`config.mk`:
```
export PLATFORM = ihp-sg13g2
export DESIGN_NAME = bram_axis_player
export DESIGN_NICKNAME = d
export VERILOG_FILES = /design/src/rtl/bram_axis_player.sv
export SDC_FILE = /design/constraint.sdc
export NUM_CORES = 2
export LEC_CHECK = 0
export BUFFER_PORTS_ARGS = -buffer_cell sg13g2_buf_2
export CORE_ASPECT_RATIO = 0.6
export CORE_UTILIZATION = 45
export CTS_CLUSTER_SIZE = 8
export DETAILED_ROUTE_END_ITERATION = 10
export PLACE_DENSITY = 0.67
export SLEW_MARGIN = 20
export SYNTH_ARGS = -nofsm -noshare
export SYNTH_HDL_FRONTEND = slang
export SYNTH_SLANG_ARGS = --single-unit
```
`constraint.sdc`:
```
create_clock -name clk -period 1.6 [get_ports clk]
set_input_delay 0.08 -clock clk [delete_from_list [all_inputs] [get_ports clk]]
set_output_delay 0.08 -clock clk [all_outputs]
set_load 0.01 [all_outputs]
```
`src/rtl/bram_axis_player.sv`:
```
// Pointer-driven BRAM-to-AXI-Stream playback engine with a credit-controlled output FIFO.
// Optional build macro PLAYER_TLAST_EN exposes m_axis_tlast on the stop-1 word of each loop.
module bram_axis_player #(
  parameter int DATA_W     = 512,
  parameter int ADDR_W     = 12,
  parameter int RD_LAT     = 2,
  parameter int FIFO_DEPTH = 8
) (
  input  logic              clk,
  input  logic              rst,
  input  logic              enable,
  input  logic [31:0]       start_ptr,
  input  logic [31:0]       stop_ptr,
  output logic              bram_en,
  output logic [ADDR_W-1:0] bram_addr,
  input  logic [DATA_W-1:0] bram_rdata,
  output logic [DATA_W-1:0] m_axis_tdata,
  output logic              m_axis_tvalid,
  input  logic              m_axis_tready,
`ifdef PLAYER_TLAST_EN
  output logic              m_axis_tlast,
`endif
  output logic              busy,
  output logic              cfg_err,
  output logic [15:0]       wrap_cnt
);

  localparam int AW = $clog2(FIFO_DEPTH);
  localparam int CW = AW + 1;
  localparam logic [CW:0] DEPTH_C = (CW+1)'(FIFO_DEPTH);

  localparam logic [1:0] IDLE  = 2'd0;
  localparam logic [1:0] RUN   = 2'd1;
  localparam logic [1:0] DRAIN = 2'd2;

  logic [1:0]        state;
  logic [ADDR_W-1:0] rd_ptr;
  logic [ADDR_W-1:0] stop_w;
  logic [ADDR_W-1:0] start_in;
  logic [ADDR_W-1:0] stop_in;
  logic              pair_ok;
  logic              go;
  logic              issue;
  logic              at_stop;
  logic              credit;
  logic [CW:0]       occupancy;

  logic [RD_LAT-1:0] pipe_v;
  logic [RD_LAT-1:0] pipe_end;
  logic [CW-1:0]     in_flight;

  logic [DATA_W-1:0]     mem [FIFO_DEPTH];
  logic [FIFO_DEPTH-1:0] mem_end;
  logic [AW-1:0]         wr_idx;
  logic [AW-1:0]         rd_idx;
  logic [CW-1:0]         count;
  logic                  push;
  logic                  pop;
  logic                  out_end;

  logic unused_ptr_bits;
  assign unused_ptr_bits = ^{start_ptr[31:ADDR_W+6], start_ptr[5:0],
                             stop_ptr[31:ADDR_W+6], stop_ptr[5:0]};

  assign start_in = start_ptr[ADDR_W+5:6];
  assign stop_in  = stop_ptr[ADDR_W+5:6];
  assign pair_ok  = stop_in > start_in;
  assign go       = (state == IDLE) && enable && !cfg_err && pair_ok;

  // Credits cover words already in the FIFO plus reads still inside the BRAM pipe.
  assign occupancy = {1'b0, count} + {1'b0, in_flight};
  assign credit    = occupancy < DEPTH_C;
  assign issue     = (state == RUN) && enable && credit;
  assign at_stop   = rd_ptr == (stop_w - ADDR_W'(1));

  assign bram_en   = issue;
  assign bram_addr = rd_ptr;
  assign busy      = state != IDLE;

  assign push          = pipe_v[RD_LAT-1];
  assign m_axis_tvalid = count != '0;
  assign pop           = m_axis_tvalid && m_axis_tready;
  assign m_axis_tdata  = m_axis_tvalid ? mem[rd_idx] : '0;
  assign out_end       = m_axis_tvalid && mem_end[rd_idx];

`ifdef PLAYER_TLAST_EN
  assign m_axis_tlast = out_end;
`else
  // The loop-end tag stays internal and only drives wrap_cnt.
`endif

  always_ff @(posedge clk or posedge rst) begin
    if (rst) begin
      state   <= IDLE;
      rd_ptr  <= '0;
      stop_w  <= '0;
      cfg_err <= 1'b0;
    end else begin
      if (!enable) cfg_err <= 1'b0;
      case (state)
        IDLE: begin
          if (go) begin
            rd_ptr <= start_in;
            stop_w <= stop_in;
            state  <= RUN;
          end else if (enable && !pair_ok) begin
            cfg_err <= 1'b1;
          end
        end
        RUN: begin
          if (issue) begin
            // Pointers are re-sampled at every wrap so GPIO edits take effect on the next loop.
            if (at_stop) begin
              if (pair_ok) begin
                rd_ptr <= start_in;
                stop_w <= stop_in;
              end else begin
                cfg_err <= 1'b1;
                state   <= DRAIN;
              end
            end else begin
              rd_ptr <= rd_ptr + ADDR_W'(1);
            end
          end
          if (!enable) state <= DRAIN;
        end
        DRAIN: begin
          if (in_flight == '0 && count == '0) state <= IDLE;
        end
        default: state <= IDLE;
      endcase
    end
  end

  always_ff @(posedge clk or posedge rst) begin
    if (rst) begin
      pipe_v    <= '0;
      pipe_end  <= '0;
      in_flight <= '0;
      count     <= '0;
      wr_idx    <= '0;
      rd_idx    <= '0;
      mem_end   <= '0;
    end else begin
      pipe_v[0]   <= issue;
      pipe_end[0] <= issue && at_stop;
      for (int unsigned i = 1; i < RD_LAT; i++) begin
        pipe_v[i]   <= pipe_v[i-1];
        pipe_end[i] <= pipe_end[i-1];
      end

      case ({issue, push})
        2'b10:   in_flight <= in_flight + CW'(1);
        2'b01:   in_flight <= in_flight - CW'(1);
        default: in_flight <= in_flight;
      endcase

      if (push) begin
        mem_end[wr_idx] <= pipe_end[RD_LAT-1];
        wr_idx          <= wr_idx + AW'(1);
      end
      if (pop) rd_idx <= rd_idx + AW'(1);

      case ({push, pop})
        2'b10:   count <= count + CW'(1);
        2'b01:   count <= count - CW'(1);
        default: count <= count;
      endcase
    end
  end

  always_ff @(posedge clk) begin
    if (push) mem[wr_idx] <= bram_rdata;
  end

  always_ff @(posedge clk or posedge rst) begin
    if (rst) begin
      wrap_cnt <= '0;
    end else if (go) begin
      wrap_cnt <= '0;
    end else if (pop && out_end) begin
      wrap_cnt <= wrap_cnt + 16'd1;
    end
  end

endmodule
```
After elaboration in Yosys (flattened, before gate mapping)
Memories as Yosys holds them, arrays and structs flattened. Index checks and enable logic that the tools add are counted.

Flip-flop bits (word level): 69. Memories: 1. Memory bits (read-only): 0. RAM bits: 4096. Output and inout port bits: 544. Bits in latches: 0. Bits of input ports: 580.

$mul: 0. $add $sub $neg: 10. Bitwise logic cells: 0. $lt $le $gt $ge: 5. Equal/unequal tests: 16. Reductions and logical operators: 26. Shift-type cells: 0. Div/mod/pow operators: 0. Multiplexer cells: 36.

Memory list: mem (depth 8, bits a word 512, read ports 1, clocked after Yosys merged registers in 0, write ports 1, RTL line 52) `logic [DATA_W-1:0] mem [FIFO_DEPTH];`.

Operator list (count): $mux W512 (1); $mux W12 (8); $pmux W12 S2 (2); $mux W16 (2); $add A16 B1 Y16 const B (1); $pmux W4 S2 (2); $add A12 B1 Y12 const B (1); $eq A12 B12 Y1 (1); $gt A12 B12 Y1 (1); $logic_and A1 B1 Y1 (12); $mux W2 (6); $ne A3 B3 Y1 const B (4); $sub A12 B1 Y12 const B (1); $mux W1 (10); $ne A2 B2 Y1 const B (5); $reduce_and A5 Y1 (2); $reduce_bool A2 Y1 (5); $add A4 B1 Y4 const B (2); $bwmux W8 (1); $logic_not A4 Y1 (2); $lt A3 B4 Y1 const B (2); $sub A4 B1 Y4 const B (2); $add A3 B1 Y3 const B (2); $eq A2 B1 Y1 const B (3); 12 further kinds (15).

Depth between registers and ports, before layout
Word-level depth: 6. Gate-level depth with buffers: 15. Depth with buffers taken out: 9.

Least setup slack after synthesis
OpenSTA, ideal clock, no wires.

Path kind: register to register. Start: register rd_ptr[1] (netlist: bram_addr[1]). End: register rd_ptr[11] (netlist: bram_addr[11]). Clock period less this slack: 1.600 ns. Setup time: 0.128 ns. Buffers on the path: 6. Data arrival time: 1.472 ns. Slack: 0.000 ns. Cell stages (with the launch flop): 15. Cell sequence: dfrbpq_1 -> buf_2 -> and4_1 -> buf_2 -> and4_1 -> buf_1 -> and2_1 -> buf_1 -> and2_1 -> buf_2 -> and3_1 -> buf_1 -> nand2b_1 -> nand3_1 -> a22oi_1.

Longest elaborated chain between the ends: 4. Elaborated cells between the ends (all ways): 7. Those cells by class: add/sub: 1; eq/ne: 2; mux: 3; reduce/logical: 1.

RTL lines: start: declaration (RTL line 37) `logic [ADDR_W-1:0] rd_ptr;`; start signal: assignment (RTL line 103) `rd_ptr <= start_in;`; start signal: assignment (RTL line 115) `rd_ptr <= start_in;`; start signal: assignment (RTL line 122) `rd_ptr <= rd_ptr + ADDR_W'(1);`; $add A12 B1 Y12 / $eq A12 B12 Y1 (equally long branches) (RTL line 122, 74); $mux W12 (RTL line 113) `if (at_stop) begin`; $mux W12 (RTL line 111) `if (issue) begin`; $pmux W12 S2 (RTL line 100) `case (state)`.

Parallel ways exist; a longest one is shown, timed or not. The select of a mux whose other input is x is not followed. A chain may end at the register's enable or synchronous reset.

Final worst setup path
Start: register rd_idx[0]. End: output port m_axis_tdata[482].

Longest elaborated chain between the ends: 2.

RTL lines: start: declaration (RTL line 55) `logic [AW-1:0] rd_idx;`; start signal: assignment (RTL line 162) `if (pop) rd_idx <= rd_idx + AW'(1);`; $mem_v2 Z8 W512; $mux W512 (RTL line 83) `assign m_axis_tdata = m_axis_tvalid ? mem[rd_idx] : '0;`; end: declaration (RTL line 17) `output logic [DATA_W-1:0] m_axis_tdata,`.

No other way between the ends.

==> results.yml <==
status:
  status: "complete, but fails checks"
  violations: "max-fanout violations, negative setup slack"
worst_setup_path:
  critical_path_required_ns: 1.52
  worst_setup_path_start_kind: "register"
  criticalPathCategory: "register to output port"
  r2r_slack_ns: -0.17
  arrival_ns: 1.94
  crit_fanout: 8
  setup.worst_path.end_class: "output port"
clocking:
  h-tree-depth: 7
  clockRootBuffer: "buf_16"
  worstSkewPairLatency_ns: 0.54
  clkSinkCount: 4165
  clk_pin_slew_ns: 0.02
  cts_tree: "done"
  cts_buffers: 658
  clk_path_buf_depth: 4
synthesis:
  synth_comb_area_leader: "multiplexers"
  synth.area.mux_share_pct: 32.9
  ys_warn_count: 1
  synth.distinct_cells: 35
  synth_cells: 12700
  synth-simple-area-share_pct: 2.96
  synth-seq-cells: 4165
  synth_compound_area_share_pct: 1.52
  synth_xor_area_share_pct: 0.181
  synth.avg_cell_area_um2: 27.3
  synth_area_um2: 346000
  ys_seq_area_share_pct: 59.0
flow_run:
  drv_cap: 0
place:
  gp_congestion: 0.505
  hpwl_um: 573000
  place_ws_ns: -0.371
  port_buffers: 1083
min_path:
  hold_path.class: "register to register"
cells_and_area:
  final_layout_size_suffix_gt1_share_pct: 17.4
  syn_to_final_growth_pct: 33.3
  final_nets: 20700
  fin_util_pct: 60.2
floorplanning:
  fp.dieW_um: 1170
  start_util_pct: 45.2
  pin_count: 1124
  core_um2: 765000
  die_area_um2: 833000
  row_count: 179
  taps: 0
  fp.dieH_um: 714
route:
  routed_wl_um: 760000
  wl_metal3_um: 382000
  routedWlPerCell_um: 37.6
  wl_metal4_um: 6170
  ant_nets: 0
  dr.pass1.iters: 5
  drt-initial-drc-count: 4431
  drc: 0
  num_vias: 117000
  wl_metal2_um: 371000
  viasPerCell: 5.78
global_route:
  overflow: 0
  grt_pass1_wl_um: 1090000
  antenna_found_initial: 46
  grt_max_degree: 17
  grt_usage_pct: 11.2
  grt_pass1_vias: 132000
power:
  peakVddDrop_uv: 70000
  p_per_area_nw_per_um2: 548
  p_leak_uw: 23.2
timing:
  finalCritPeriodShare_pct: 127
  rsz0062_at_grt: "yes"
  slew_headroom_pct: 85.6
  drv_fanout: 8
  max_freq_ghz: 0.494
  setup_viol: 593
  min_period_ns: 2.02
  final_max_slew_viol_count: 0
  fin_worst_skew_ns: 0.0419
  worst_slack_ns: -0.424
  finalHoldViolCount: 0
  timing.hold.ws_ns: 0.194
  tns_ns: -154.05
  worstMarginPinSlew_ns: 0.360
==> per-layer routing <==
metal	GRT usage, %	part of all wire, %	vias to the layer above
Metal1	-	-	61200
Metal2	24.0	49	54800
Metal3	20.9	50	893
Metal4	0.0956	0.81	78
Metal5	0.0252	0.12	-
==> path summary, 6_finish.rpt <==
path | from | end | cells after the start
worst max-delay path | rd_idx[0] | m_axis_tdata[482] | 10
worst min-delay path | pipe_v[0] | pipe_v[1] | 0
worst max register to register | stop_w[4] | bram_addr[4] | 12
worst min register to register | pipe_v[0] | pipe_v[1] | 0
max in group asynchronous | rst | stop_w[2] | 5
min in group asynchronous | rst | rd_idx[2] | 4
==> worst max-delay path: stages (launching register included) <==
cell      delay [ns]
dfrbpq_2        0.20
buf_8           0.10
buf_8           0.13
buf_16          0.12
buf_16          0.09
buf_2           0.16
mux4_1          0.26
nand2_1         0.04
a21oi_1         0.11
buf_8           0.11
buf_2           0.08
==> cell usage after synthesis (all sizes together) <==
cell | number | area [um2]
dfrbpq | 4165 | 204000
mux2 | 4122 | 74800
buf | 1488 | 11400
mux4 | 1026 | 39100
nand2 | 546 | 3960
nand2b | 542 | 4920
a21oi | 527 | 4790
nor2 | 39 | 283
inv | 29 | 161
nand3 | 26 | 236
xnor2 | 26 | 377
o21ai | 23 | 209
a22oi | 17 | 184
xor2 | 17 | 247
nor2b | 12 | 109
and2 | 11 | 99.8
nor3 | 11 | 99.8
nand4 | 9 | 98.0
nor4 | 9 | 131
and3 | 5 | 63.5
nand3b | 5 | 63.5
and4 | 4 | 58.1
or4 | 4 | 58.1
a21o | 3 | 38.1
a221oi | 3 | 43.5
or2 | 3 | 27.2
or3 | 3 | 38.1
tiehi | 1 | 7.26
==> stage by stage <==
step | total power (uW) | instance area (um2) | std cells
after detailed placement | 147000 | 400000 | 18300
after global routing | 257000 | 461000 | 20200
after floorplan | 146000 | 375000 | 16800
final | 253000 | 461000 | 20200
after CTS | 253000 | 457000 | 20200
after global placement | 147000 | 400000 | 18300
==> cells by family (layout without fill, tap and decap cells) <==
family	Yosys count	in the layout
xor gates and xnor gates	43	43
and+or+nand+nor	1229	1229
DFF	4165	4165
AOI/OAI and AO/OA	573	573
muxes	5148	5148
other	1	4101
buffers and inverters	1517	4970
==> report_power, final <==
part | switching, uW | internal, uW
logic | 3120 | 2950
clock network | 34200 | 70400
registers | 459 | 141000
==> cell usage in the layout, fill, tap and decap left out <==
cell / netlist / routed
a21o_1: 3 / 3
a21oi_1: 526 / 272
a21oi_2: 1 / 255
a221oi_1: 3 / 3
a22oi_1: 17 / 17
and2_1: 11 / 11
and3_1: 5 / 5
and4_1: 4 / 4
antennanp: 0 / 5
buf_1: 1268 / 668
buf_16: 3 / 948
buf_2: 200 / 1443
buf_4: 14 / 268
buf_8: 3 / 525
dfrbpq_1: 4165 / 4162
dfrbpq_2: 0 / 3
dlygate4sd3_1: 0 / 1087
inv_1: 27 / 28
inv_2: 2 / 3
mux2_1: 4122 / 4122
mux4_1: 1026 / 1026
nand2_1: 546 / 469
nand2_2: 0 / 77
nand2b_1: 542 / 542
nand3_1: 26 / 26
nand3b_1: 5 / 5
nand4_1: 9 / 9
nor2_1: 39 / 39
nor2b_1: 12 / 12
nor3_1: 11 / 11
nor4_1: 6 / 5
nor4_2: 3 / 4
o21ai_1: 23 / 23
or2_1: 3 / 3
or3_1: 3 / 3
or4_1: 4 / 4
tiehi: 1 / 4096
xnor2_1: 26 / 26
xor2_1: 17 / 17
==> final cells by class <==
class                   instances  area [um2]
diodes                          5        27.2
inverters                      29         161
fillers                     34800      305000
clock buffers                 777       35200
multi-input cells            6993      132000
repair buffers               4162       59700
tie cells                    4096       29700
flip-flops and latches       4165      204000
clock inverters                 2        12.7
==> flip-flops by register name, summed over array words and instances, names as in the netlist <==
name       count
bram_addr     12
stop_w        12
cfg_err        1
wrap_cnt      16
mem_end        8
mem         4096
in_flight      4
rd_idx         3
pipe_end       2
pipe_v         2
state          2
count          4
wr_idx         3
==> repair_timing <==
item / in CTS / in global routing
endpoints found under the setup margin: 1585 / 2373
hold buffers: 1087 / 0
hold endpoints to repair: 4198 / 0
setup buffers: 31 / 79
resized for setup: 483 / 412
pin swaps: 78 / 90
cloned: 0 / 0
Note: power is estimated with default switching activity, not from simulation.
